--- config.mk ---
export PLATFORM = asap7
export DESIGN_NAME = alu_cmd_sequencer
export DESIGN_NICKNAME = d
export VERILOG_FILES = /design/src/rtl/alu_pkg.sv /design/src/rtl/alu_cmd_sequencer.sv
export SDC_FILE = /design/constraint.sdc
export NUM_CORES = 1
export LEC_CHECK = 0
export ABC_AREA = 0
export BUFFER_PORTS_ARGS = -buffer_cell BUFx2_ASAP7_75t_R
export CORE_MARGIN = 1.5
export CORE_UTILIZATION = 45
export CORNER = TC
export DETAILED_ROUTE_END_ITERATION = 16
export GPL_ROUTABILITY_DRIVEN = 0
export MAX_ROUTING_LAYER = M5
export PLACE_DENSITY = 0.84
export SYNTH_ARGS = -nofsm -noshare
export SYNTH_HDL_FRONTEND = slang
export SYNTH_SLANG_ARGS = --single-unit
export TNS_END_PERCENT = 20
--- constraint.sdc ---
# times in ps, capacitances in fF
create_clock -name clk -period 200 [get_ports clk]
set_input_delay 20 -clock clk [delete_from_list [all_inputs] [get_ports clk]]
set_output_delay 20 -clock clk [all_outputs]
set_load 2 [all_outputs]
--- src/rtl/alu_pkg.sv ---
// Shared ALU definitions: opcode encodings, flag bit positions and the
// command sequencer state encoding.
package alu_pkg;

   localparam logic [5:0] OP_ADD = 6'd0;
   localparam logic [5:0] OP_SUB = 6'd1;
   localparam logic [5:0] OP_AND = 6'd2;
   localparam logic [5:0] OP_OR  = 6'd3;
   localparam logic [5:0] OP_XOR = 6'd4;
   localparam logic [5:0] OP_NOT = 6'd5;
   localparam logic [5:0] OP_SHL = 6'd7;
   localparam logic [5:0] OP_SHR = 6'd8;
   localparam logic [5:0] OP_SAR = 6'd9;
   localparam logic [5:0] OP_ROL = 6'd10;
   localparam logic [5:0] OP_ROR = 6'd11;
   localparam logic [5:0] OP_INC = 6'd12;
   localparam logic [5:0] OP_DEC = 6'd13;
   localparam logic [5:0] OP_NEG = 6'd14;
   localparam logic [5:0] OP_CMP = 6'd15;
   localparam logic [5:0] OP_TST = 6'd16;
   localparam logic [5:0] OP_MUL = 6'd17;
   localparam logic [5:0] OP_MOV = 6'd18;
   localparam logic [5:0] OP_CLR = 6'd19;
   localparam logic [5:0] OP_SET = 6'd20;

   // rsp_flags layout is {OF,CF,SF,ZF}
   localparam int FLAG_ZF = 0;
   localparam int FLAG_SF = 1;
   localparam int FLAG_CF = 2;
   localparam int FLAG_OF = 3;

   typedef enum logic [1:0] {
      ST_IDLE = 2'd0,
      ST_EXEC = 2'd1,
      ST_HOLD = 2'd2
   } seq_state_t;

   // Encoding 6 is a hole in the opcode map; everything above SET is unused.
   function automatic logic op_is_valid(input logic [5:0] op);
      return (op <= OP_SET) && (op != 6'd6);
   endfunction

endpackage

--- src/rtl/alu_cmd_sequencer.sv ---
// Sequences commands into an external combinational ALU: register operands,
// capture the ALU output one cycle later, and hold it until the consumer takes it.
module alu_cmd_sequencer
   import alu_pkg::*;
#(
   parameter int SEQ_W = 8
) (
   input  logic             clk,
   input  logic             rst,
   input  logic             cmd_valid,
   output logic             cmd_ready,
   input  logic [5:0]       cmd_opcode,
   input  logic [31:0]      cmd_a,
   input  logic [31:0]      cmd_b,
   input  logic             cmd_carry_in,
   input  logic             cmd_chain,
   input  logic             cmd_use_cf,
   output logic [31:0]      alu_a,
   output logic [31:0]      alu_b,
   output logic [5:0]       alu_opcode,
   output logic             alu_carry_in,
   input  logic [31:0]      alu_result,
   input  logic             alu_zf,
   input  logic             alu_sf,
   input  logic             alu_cf,
   input  logic             alu_of,
   output logic             rsp_valid,
   input  logic             rsp_ready,
   output logic [31:0]      rsp_result,
   output logic [3:0]       rsp_flags,
   output logic             rsp_err,
   output logic [SEQ_W-1:0] rsp_seq
);

   seq_state_t       state, state_nxt;
   logic [SEQ_W-1:0] seq_cnt;
   logic [31:0]      last_res;
   logic             last_cf;
   logic             have_res;
   logic [3:0]       alu_flags;
   logic             accept;

   always_comb begin
      alu_flags          = '0;
      alu_flags[FLAG_ZF] = alu_zf;
      alu_flags[FLAG_SF] = alu_sf;
      alu_flags[FLAG_CF] = alu_cf;
      alu_flags[FLAG_OF] = alu_of;
   end

   always_comb begin
      state_nxt = state;
      cmd_ready = 1'b0;
      rsp_valid = 1'b0;
      accept    = 1'b0;
      case (state)
         ST_IDLE: begin
            cmd_ready = 1'b1;
            accept    = cmd_valid;
            if (cmd_valid) state_nxt = ST_EXEC;
         end
         ST_EXEC: state_nxt = ST_HOLD;
         ST_HOLD: begin
            rsp_valid = 1'b1;
            if (rsp_ready) state_nxt = ST_IDLE;
         end
         default: state_nxt = ST_IDLE;
      endcase
   end

   always_ff @(posedge clk) begin
      if (rst) begin
         state        <= ST_IDLE;
         seq_cnt      <= '0;
         alu_a        <= '0;
         alu_b        <= '0;
         alu_opcode   <= '0;
         alu_carry_in <= 1'b0;
         rsp_result   <= '0;
         rsp_flags    <= '0;
         rsp_err      <= 1'b0;
         rsp_seq      <= '0;
         last_res     <= '0;
         last_cf      <= 1'b0;
         have_res     <= 1'b0;
      end else begin
         state <= state_nxt;
         // err and seq are known at acceptance and cannot change before HOLD
         if (accept) begin
            alu_a        <= cmd_chain ? (have_res ? last_res : 32'd0) : cmd_a;
            alu_b        <= cmd_b;
            alu_opcode   <= cmd_opcode;
            alu_carry_in <= cmd_use_cf ? (have_res & last_cf) : cmd_carry_in;
            rsp_err      <= ~op_is_valid(cmd_opcode);
            rsp_seq      <= seq_cnt;
            seq_cnt      <= seq_cnt + 1'b1;
         end
         if (state == ST_EXEC) begin
            rsp_result <= alu_result;
            rsp_flags  <= alu_flags;
            last_res   <= alu_result;
            last_cf    <= alu_cf;
            have_res   <= 1'b1;
         end
      end
   end

endmodule

After elaboration in Yosys (flattened, before gate mapping):

Index checks and enable logic that the tools add are counted.

* add/subtract/negate cells: 1
* $mul: 0
* divide/modulo/power cells: 0
* $lt $le $gt $ge: 1
* eq/ne operators: 5
* shifts and indexed selects: 0
* mux-type cells: 9
* bitwise operators: 2
* reduce and logical (&&, ||, !) cells: 3

Operator list (count)
* 32-bit two-way mux: 2
* 8-bit by 1-bit adder with 8-bit output (second input constant): 1
* 6-bit by 5-bit <= comparator with 1-bit output (second input constant): 1
* 6-bit by 3-bit inequality test with 1-bit output (second input constant): 1
* 2-bit one-hot mux with 3 select lines: 1
* 1-bit two-way mux: 4
* 2-bit two-way mux: 2
* 2-bit inequality test (second input constant): 2
* 2-bit by 1-bit equality test with 1-bit output (second input constant): 1
* 2-bit equality test (second input constant): 1
* 2-bit logical NOT: 1
* 2-bit AND reduction: 1
* 1-bit bitwise AND: 1
* 1-bit logical AND: 1
* 1-bit NOT: 1

* register bits after elaboration: 128
* latch bits: 0
* bits in writable memories: 0
* memory bits (read-only): 0
* bits of input ports: 113
* logic and storage cells: 33
* memories: 0

Depth between registers and ports, before layout:

Gate-level depths: netlist (run 1).

* word-level depth: 3
* depth in mapped cells: 6

Worst setup path before layout (run 1):

No wires, ideal clock.

* path type: flip-flop to flip-flop
* start point: register seq_cnt[2]
* end point: register seq_cnt[7]
* library setup time: 17.3 ps
* arrival: 203.4 ps
* data required time: 182.7 ps
* setup slack: -20.7 ps
* stages on the path, launching flop included: 5
* clock period less this slack: 220.7 ps
* cells stage by stage: DFFHQNx1 -> OR4x1 -> OR4x1 -> XOR2x2 -> AND2x2

* cells in the longest elaborated chain, start to end: 1

Ends and longest elaborated chain
* start, declared: line alu_cmd_sequencer.sv:36 `logic [SEQ_W-1:0] seq_cnt;`
* start signal, assigned: line alu_cmd_sequencer.sv:96 `seq_cnt <= seq_cnt + 1'b1;`
* 8-bit by 1-bit adder with 8-bit output: line alu_cmd_sequencer.sv:96

Every way passes these cells.
A chain may end at the register's enable or synchronous reset.

Worst setup path in the final report (run 1):

* start point: register state[0]
* end point: register alu_a[28]

* cells in the longest elaborated chain, start to end: 2

Ends and longest elaborated chain
* start, declared: line alu_cmd_sequencer.sv:35 `seq_state_t state, state_nxt;`
* start signal, assigned: line alu_cmd_sequencer.sv:87 `state <= state_nxt;`
* 2-bit logical NOT: line alu_cmd_sequencer.sv:56 `case (state)`
* 1-bit two-way mux: line alu_cmd_sequencer.sv:56
* end signal, assigned: line alu_cmd_sequencer.sv:90 `alu_a <= cmd_chain ? (have_res ? last_res : 32'd0) : cmd_a;`
* end, declared: line alu_cmd_sequencer.sv:18 `output logic [31:0] alu_a,`

Every way passes these cells.

==> results.sh, run 1 <==
export IMPL_synth_most_common_cell="INVx1"
export IMPL_route_detailed_drc=0
export IMPL_p_total_w=0.00231
export IMPL_r2r_start="state[0]"
export IMPL_drtIter0Drc=144
export IMPL_core_area_sq_um=179
export IMPL_drive_gt1_share_pct=61.6
export IMPL_ant_nets=0
export IMPL_dieArea_sq_um=274
export IMPL_crit_type="register to register"
export IMPL_syn_area_sq_um=82.5
export IMPL_hold_path_startpoint="alu_zf"
export IMPL_synth_cells=637
export IMPL_cts_root_buf="BUFx4"
export IMPL_grt_max_degree=38
export IMPL_routedWlPerCell_um=2.18
export IMPL_startpoint="state[0]"
export IMPL_ys_seq_elements=127
export IMPL_path_buf_inv=2
export IMPL_yosys_area_top_type="DFFHQNx1"
export IMPL_syn2layout_area_growth_pct=50.9
export IMPL_final_period_utilization_pct=116
export IMPL_skew_ps=4.74
export IMPL_ys_seq_area_share_pct=44.9
export IMPL_yosys_top_cells_count="154 x INVx1, 127 x DFFHQNx1, 115 x OA211x2"
export IMPL_critical_path_startpoint_type="register"
export IMPL_clock_path_buffers=2
export IMPL_synth_area_per_cell_sq_um=0.130
export IMPL_cap_violations=0
export IMPL_cp_cell_sequence="BUFx3 -> AND3x2 -> BUFx12f -> OA211x2 -> AOI211x1"
export IMPL_routed_wl_um=2570
export IMPL_cpPeakStageDelay_ps=57
export IMPL_synth_top_area_share_pct=44.9
export IMPL_async_reset_ff_share_pct=0
export IMPL_grt_pass1_wl_um=3870
export IMPL_vias=7767
export IMPL_cp_slowest_cell="DFFHQNx1"
export IMPL_max_freq_mhz=4320
export IMPL_placement_cell_area_sq_um=100
export IMPL_diodes=0
export IMPL_setup_viol_count_final=106
export IMPL_port_buffer_count=230
export IMPL_p_leak_nw=119
export IMPL_worst_setup_path_end_kind="register"
export IMPL_worstMarginPinSlew_ps=159
export IMPL_htreeDepth=4
export IMPL_crit_arrival_ps=292
export IMPL_grt_overflow=0
export IMPL_pwr_density_cell_nw_per_um2=18500
export IMPL_firstDrtPassIters=4
export IMPL_hp_class="input pin to register"
export IMPL_maxUsedRoutingLayer="M5"
export IMPL_status="finished with violations"
export IMPL_cts_tree="done"
export IMPL_rows=49
export IMPL_slew_violations=0
export IMPL_min_period_ps=231
export IMPL_vdd_drop_max_v=0.00702
export IMPL_io_pin_count=231
export IMPL_grt_pass1_vias=7550
export IMPL_clkTransAtPathRegs_ps=15
export IMPL_die_w_um=16.5
export IMPL_grt_total_usage_pct=14.3
export IMPL_cpLargestDelayFamily="compound AO/OA/AOI/OAI gates"
export IMPL_m3_length_um=1250
export IMPL_rsz0062_at_grt="yes"
export IMPL_synth_main_ff_cell="DFFHQNx1"
export IMPL_worst_slack_ps=-31.5
export IMPL_violations="setup timing"
export IMPL_cp_max_fo=30
export IMPL_hpwl_um=1540
export IMPL_die_height_um=16.5
export IMPL_synthTopCellsByArea="DFFHQNx1 45%, OA211x2 16%, INVx1 8.2%"
export IMPL_wl_m4_um=340
export IMPL_cts_sinks=127
export IMPL_syn_nets=750
export IMPL_num_nets_final=1183
export IMPL_hold_ws_ps=4.24
export IMPL_fin_area_sq_um=125
export IMPL_start_util_pct=46.2
export IMPL_ys_types=25
export IMPL_wl_m2_um=846
export IMPL_slew_limit_headroom_pct=50.3
export IMPL_routed_via_density=6.58
export IMPL_crit_required_ps=261
export IMPL_pre_cts_ws_ps=-21.1
export IMPL_final_hold_viol_count=0
export IMPL_yosysWarnings=1
export IMPL_numCtsBuffers=17
export IMPL_clock_latency_ps=82
[cell usage in the layout, fill, tap and decap left out, types with 3 or more instances in the layout]
master and instances:
AND2x2 4, AND3x1 4, AO21x1 37, AOI211x1 35, BUFx10 17, BUFx12f 8, BUFx2 353, BUFx24 4
BUFx3 91, BUFx4f 4, BUFx6f 15, DFFHQNx1 127, INVx1 152, INVx2 3, INVx5 5, NAND2x1 14
OA211x2 115, OR2x2 38, OR3x1 36, OR4x1 3
[routing by layer]
layer,vias to the layer above,global-route usage [%]
M1,2973,-
M2,3954,22.0
M3,705,22.2
M4,135,4.89
M5,0,4.43
M6,0,-
M7,-,-
[logic make-up after synthesis]
kind of cell	count (synthesis)	synth area share, %
buffers and inverters	210	14.8
XOR/XNOR	1	0.194
flip-flops	127	44.9
AO/OA/AOI/OAI	193	28.5
AND/OR/NAND/NOR	106	11.6
[power breakdown]
part | switching [W] | internal (W)
combinational | 0.000228 | 0.000275
clock | 0.000331 | 0.000606
sequential | 0.0000297 | 0.000836
total | 0.000589 | 0.00172
[layout make-up]
| class | instances | area (sq um) |
|---|---|---|
| clock buffer | 24 | 5.55 |
| clock inverter | 7 | 0.656 |
| fill | 708 | 54.1 |
| inverter | 155 | 6.82 |
| multi-input combinational | 300 | 33.4 |
| sequential | 127 | 37.0 |
| tap | 98 | 2.86 |
| timing repair buffer | 469 | 38.2 |
[tightest hold or removal path: cells and delay by family]
kind / cells / cell delay [ps]
compound gates: 1 / 30
buf+inv: 3 / 49
[repair_timing]
action                     4_1_cts  5_1_grt
hold buffers                   191       10
resized for setup               24       83
cloned                           2        1
setup endpoints to repair      125      203
pin swaps                        6       11
setup buffers                    6        0
hold endpoints to repair       118       10
[final timing paths]
check	end	slack [ps]	cells past startpoint
hold / removal	rsp_flags[0]	4	4
setup reg to reg	alu_a[28]	-31	5
setup / recovery	alu_a[28]	-31	5
hold reg to reg	alu_a[30]	58	1
[state kept, by name, summed over array words and instances (netlist names)]
name / flops
alu_a: 32
alu_b: 32
last_res: 32
rsp_seq: 8
seq_cnt: 8
alu_opcode: 6
rsp_flags: 4
state: 2
alu_carry_in: 1
have_res: 1
rsp_err: 1
[through the flow]
stage	utilization (%)	setup TNS, ps	instances
2_1_floorplan	-	-528	637
3_3_place_gp	56.1	-1089	939
3_5_place_dp	56.1	-1261	939
4_1_cts	68.4	-1340	1169
5_1_grt	69.7	-2519	1180
6_report	69.7	-1726	1180
No activity file was read; power rests on OpenSTA's default activity.
==> run 2, diff against run 1 <==
--- a/config.mk
+++ b/config.mk
@@ -6,14 +6,14 @@
 export NUM_CORES = 1
 export LEC_CHECK = 0
 export ABC_AREA = 0
-export BUFFER_PORTS_ARGS = -buffer_cell BUFx2_ASAP7_75t_R
 export CORE_MARGIN = 1.5
 export CORE_UTILIZATION = 45
 export CORNER = TC
 export DETAILED_ROUTE_END_ITERATION = 16
+export DONT_BUFFER_PORTS = 1
 export GPL_ROUTABILITY_DRIVEN = 0
 export MAX_ROUTING_LAYER = M5
-export PLACE_DENSITY = 0.84
+export PLACE_DENSITY = 0.72
 export SYNTH_ARGS = -nofsm -noshare
 export SYNTH_HDL_FRONTEND = slang
 export SYNTH_SLANG_ARGS = --single-unit
==> results.sh, run 2 (synthesized netlist as in run 1, its figures left out) <==
export IMPL_status="finished with violations"
export IMPL_violations="hold timing, setup timing"
export IMPL_fin_area_sq_um=106
export IMPL_ant_nets=0
export IMPL_routed_wl_um=2400
export IMPL_core_area_sq_um=179
export IMPL_hpwl_um=1490
export IMPL_hp_class="input pin to register"
export IMPL_setup_viol_count_final=119
export IMPL_die_height_um=16.5
export IMPL_final_util_pct=59.6
export IMPL_final_common_cell="BUFx2"
export IMPL_pwr_density_cell_nw_per_um2=19200
export IMPL_route_detailed_drc=0
export IMPL_port_buffer_count=0
export IMPL_final_period_utilization_pct=120
export IMPL_grt_total_usage_pct=12.8
export IMPL_diodes=0
export IMPL_min_period_ps=240
export IMPL_worstMarginPinSlew_ps=81.1
export IMPL_die_w_um=16.5
export IMPL_num_nets_final=963
export IMPL_crit_required_ps=264
export IMPL_clock_latency_ps=84
export IMPL_htreeDepth=4
export IMPL_numCtsBuffers=17
export IMPL_grt_max_degree=40
export IMPL_worst_slack_ps=-39.9
export IMPL_skew_ps=4.50
export IMPL_cpPeakStageDelay_ps=67
export IMPL_seq_area_sq_um=37.1
export IMPL_rows=49
export IMPL_grt_overflow=0
export IMPL_p_leak_nw=94.6
export IMPL_cp_cell_sequence="BUFx6f -> AND3x2 -> BUFx12f -> OA211x2 -> AOI211x1"
export IMPL_clkTransAtPathRegs_ps=14
export IMPL_slew_violations=0
export IMPL_crit_type="register to register"
export IMPL_cap_violations=0
export IMPL_hold_depth=1
export IMPL_max_freq_mhz=4170
export IMPL_largestRegisters="alu_a (32), alu_b (32), last_res (32)"
export IMPL_cts_root_buf="BUFx4"
export IMPL_cts_sinks=127
export IMPL_critical_path_startpoint_type="register"
export IMPL_cp_slowest_cell="DFFHQNx2"
export IMPL_nFillCells=792
export IMPL_firstDrtPassIters=4
export IMPL_p_total_w=0.00205
export IMPL_syn2layout_area_growth_pct=28.9
export IMPL_start_util_pct=46.2
export IMPL_drive_gt1_share_pct=52.1
export IMPL_vdd_drop_max_v=0.00768
export IMPL_multi_input_area_sq_um=33.5
export IMPL_worst_setup_path_end_kind="register"
export IMPL_cts_tree="done"
export IMPL_crit_arrival_ps=304
export IMPL_vias=6967
export IMPL_pre_cts_ws_ps=-25.1
export IMPL_rsz0062_at_grt="yes"
export IMPL_final_hold_viol_count=37
export IMPL_grt_pass1_wl_um=3440
export IMPL_grt_pass1_vias=6277
export IMPL_routed_via_density=7.25
export IMPL_cp_max_fo=28
export IMPL_reg2regPathDepth=5
export IMPL_routedWlPerCell_um=2.49
export IMPL_clock_path_buffers=2
export IMPL_hold_ws_ps=-66.1
export IMPL_placement_cell_area_sq_um=83.2
export IMPL_io_pin_count=231
export IMPL_drtIter0Drc=162
export IMPL_final_cell_mix="212 x BUFx2, 152 x INVx1, 125 x DFFHQNx1, 115 x OA211x2, 38 x OR2x2"
export IMPL_slew_limit_headroom_pct=74.7
export IMPL_dieArea_sq_um=274
==> run 2: changes by cell type in the layout (fill, tap and decap cells not counted), sizes merged <==
cell | before | now
BUF | 493 | 274
==> run 2: path summary, 6_finish.rpt <==
| path | startpoint | to | slack, ps |
|---|---|---|---|
| setup / recovery | state[0] | alu_a[0] | -40 |
| hold / removal | rst | state[1] | -66 |
| setup reg to reg | state[0] | alu_a[0] | -40 |
| hold reg to reg | alu_carry_in | alu_carry_in | 58 |
==> run 2: cell type report <==
type,instances,area share [%]
inverters,155,6.43
clock inverters,7,0.534
multi-input cells,300,31.4
flip-flops and latches,127,34.8
clock buffers,25,4.30
repair buffers,249,19.8
well taps,98,2.69
==> run 2: routing by layer <==
layer / track usage (%) / up-vias / wire length [um]
M2: 20.2 / 3551 / 777
M6: - / 0 / 0
M3: 18.3 / 732 / 1090
M1: - / 2534 / -
M5: 4.68 / 0 / 167
M4: 5.39 / 150 / 358
M7: - / - / 0
==> run 2: what timing repair did <==
item	4_1_cts	5_1_grt
pin swaps	5	6
hold endpoints to repair	116	91
setup buffers	5	1
cloned	4	1
hold buffers	151	58
gates resized for setup	34	6
setup endpoints to repair	122	126
==> run 2: power by group <==
| group | switching (W) | internal [W] | leakage, nW |
|---|---|---|---|
| logic | 0.000194 | 0.000193 | 58.6 |
| clock network | 0.000316 | 0.000476 | 7.31 |
| registers | 0.0000298 | 0.000836 | 28.7 |
==> run 2: metrics by stage <==
| step | TNS [ps] | hold slack (ps) | cells |
|---|---|---|---|
| after floorplan | -528 | 32.8 | 637 |
| after global placement | -1398 | 22.5 | 709 |
| after detailed placement | -1930 | 23.3 | 709 |
| after CTS | -2045 | -67.3 | 901 |
| after global routing | -3271 | -71.7 | 961 |
| final | -2746 | -66.1 | 961 |
==> run 2: worst max-delay path, delay by kind of cell, from the launching register on <==
kind	cells	cell delay, ps
DFF	1	67
AOI/OAI and AO/OA	2	62
and+or+nand+nor	1	29
buffers and inverters	2	51
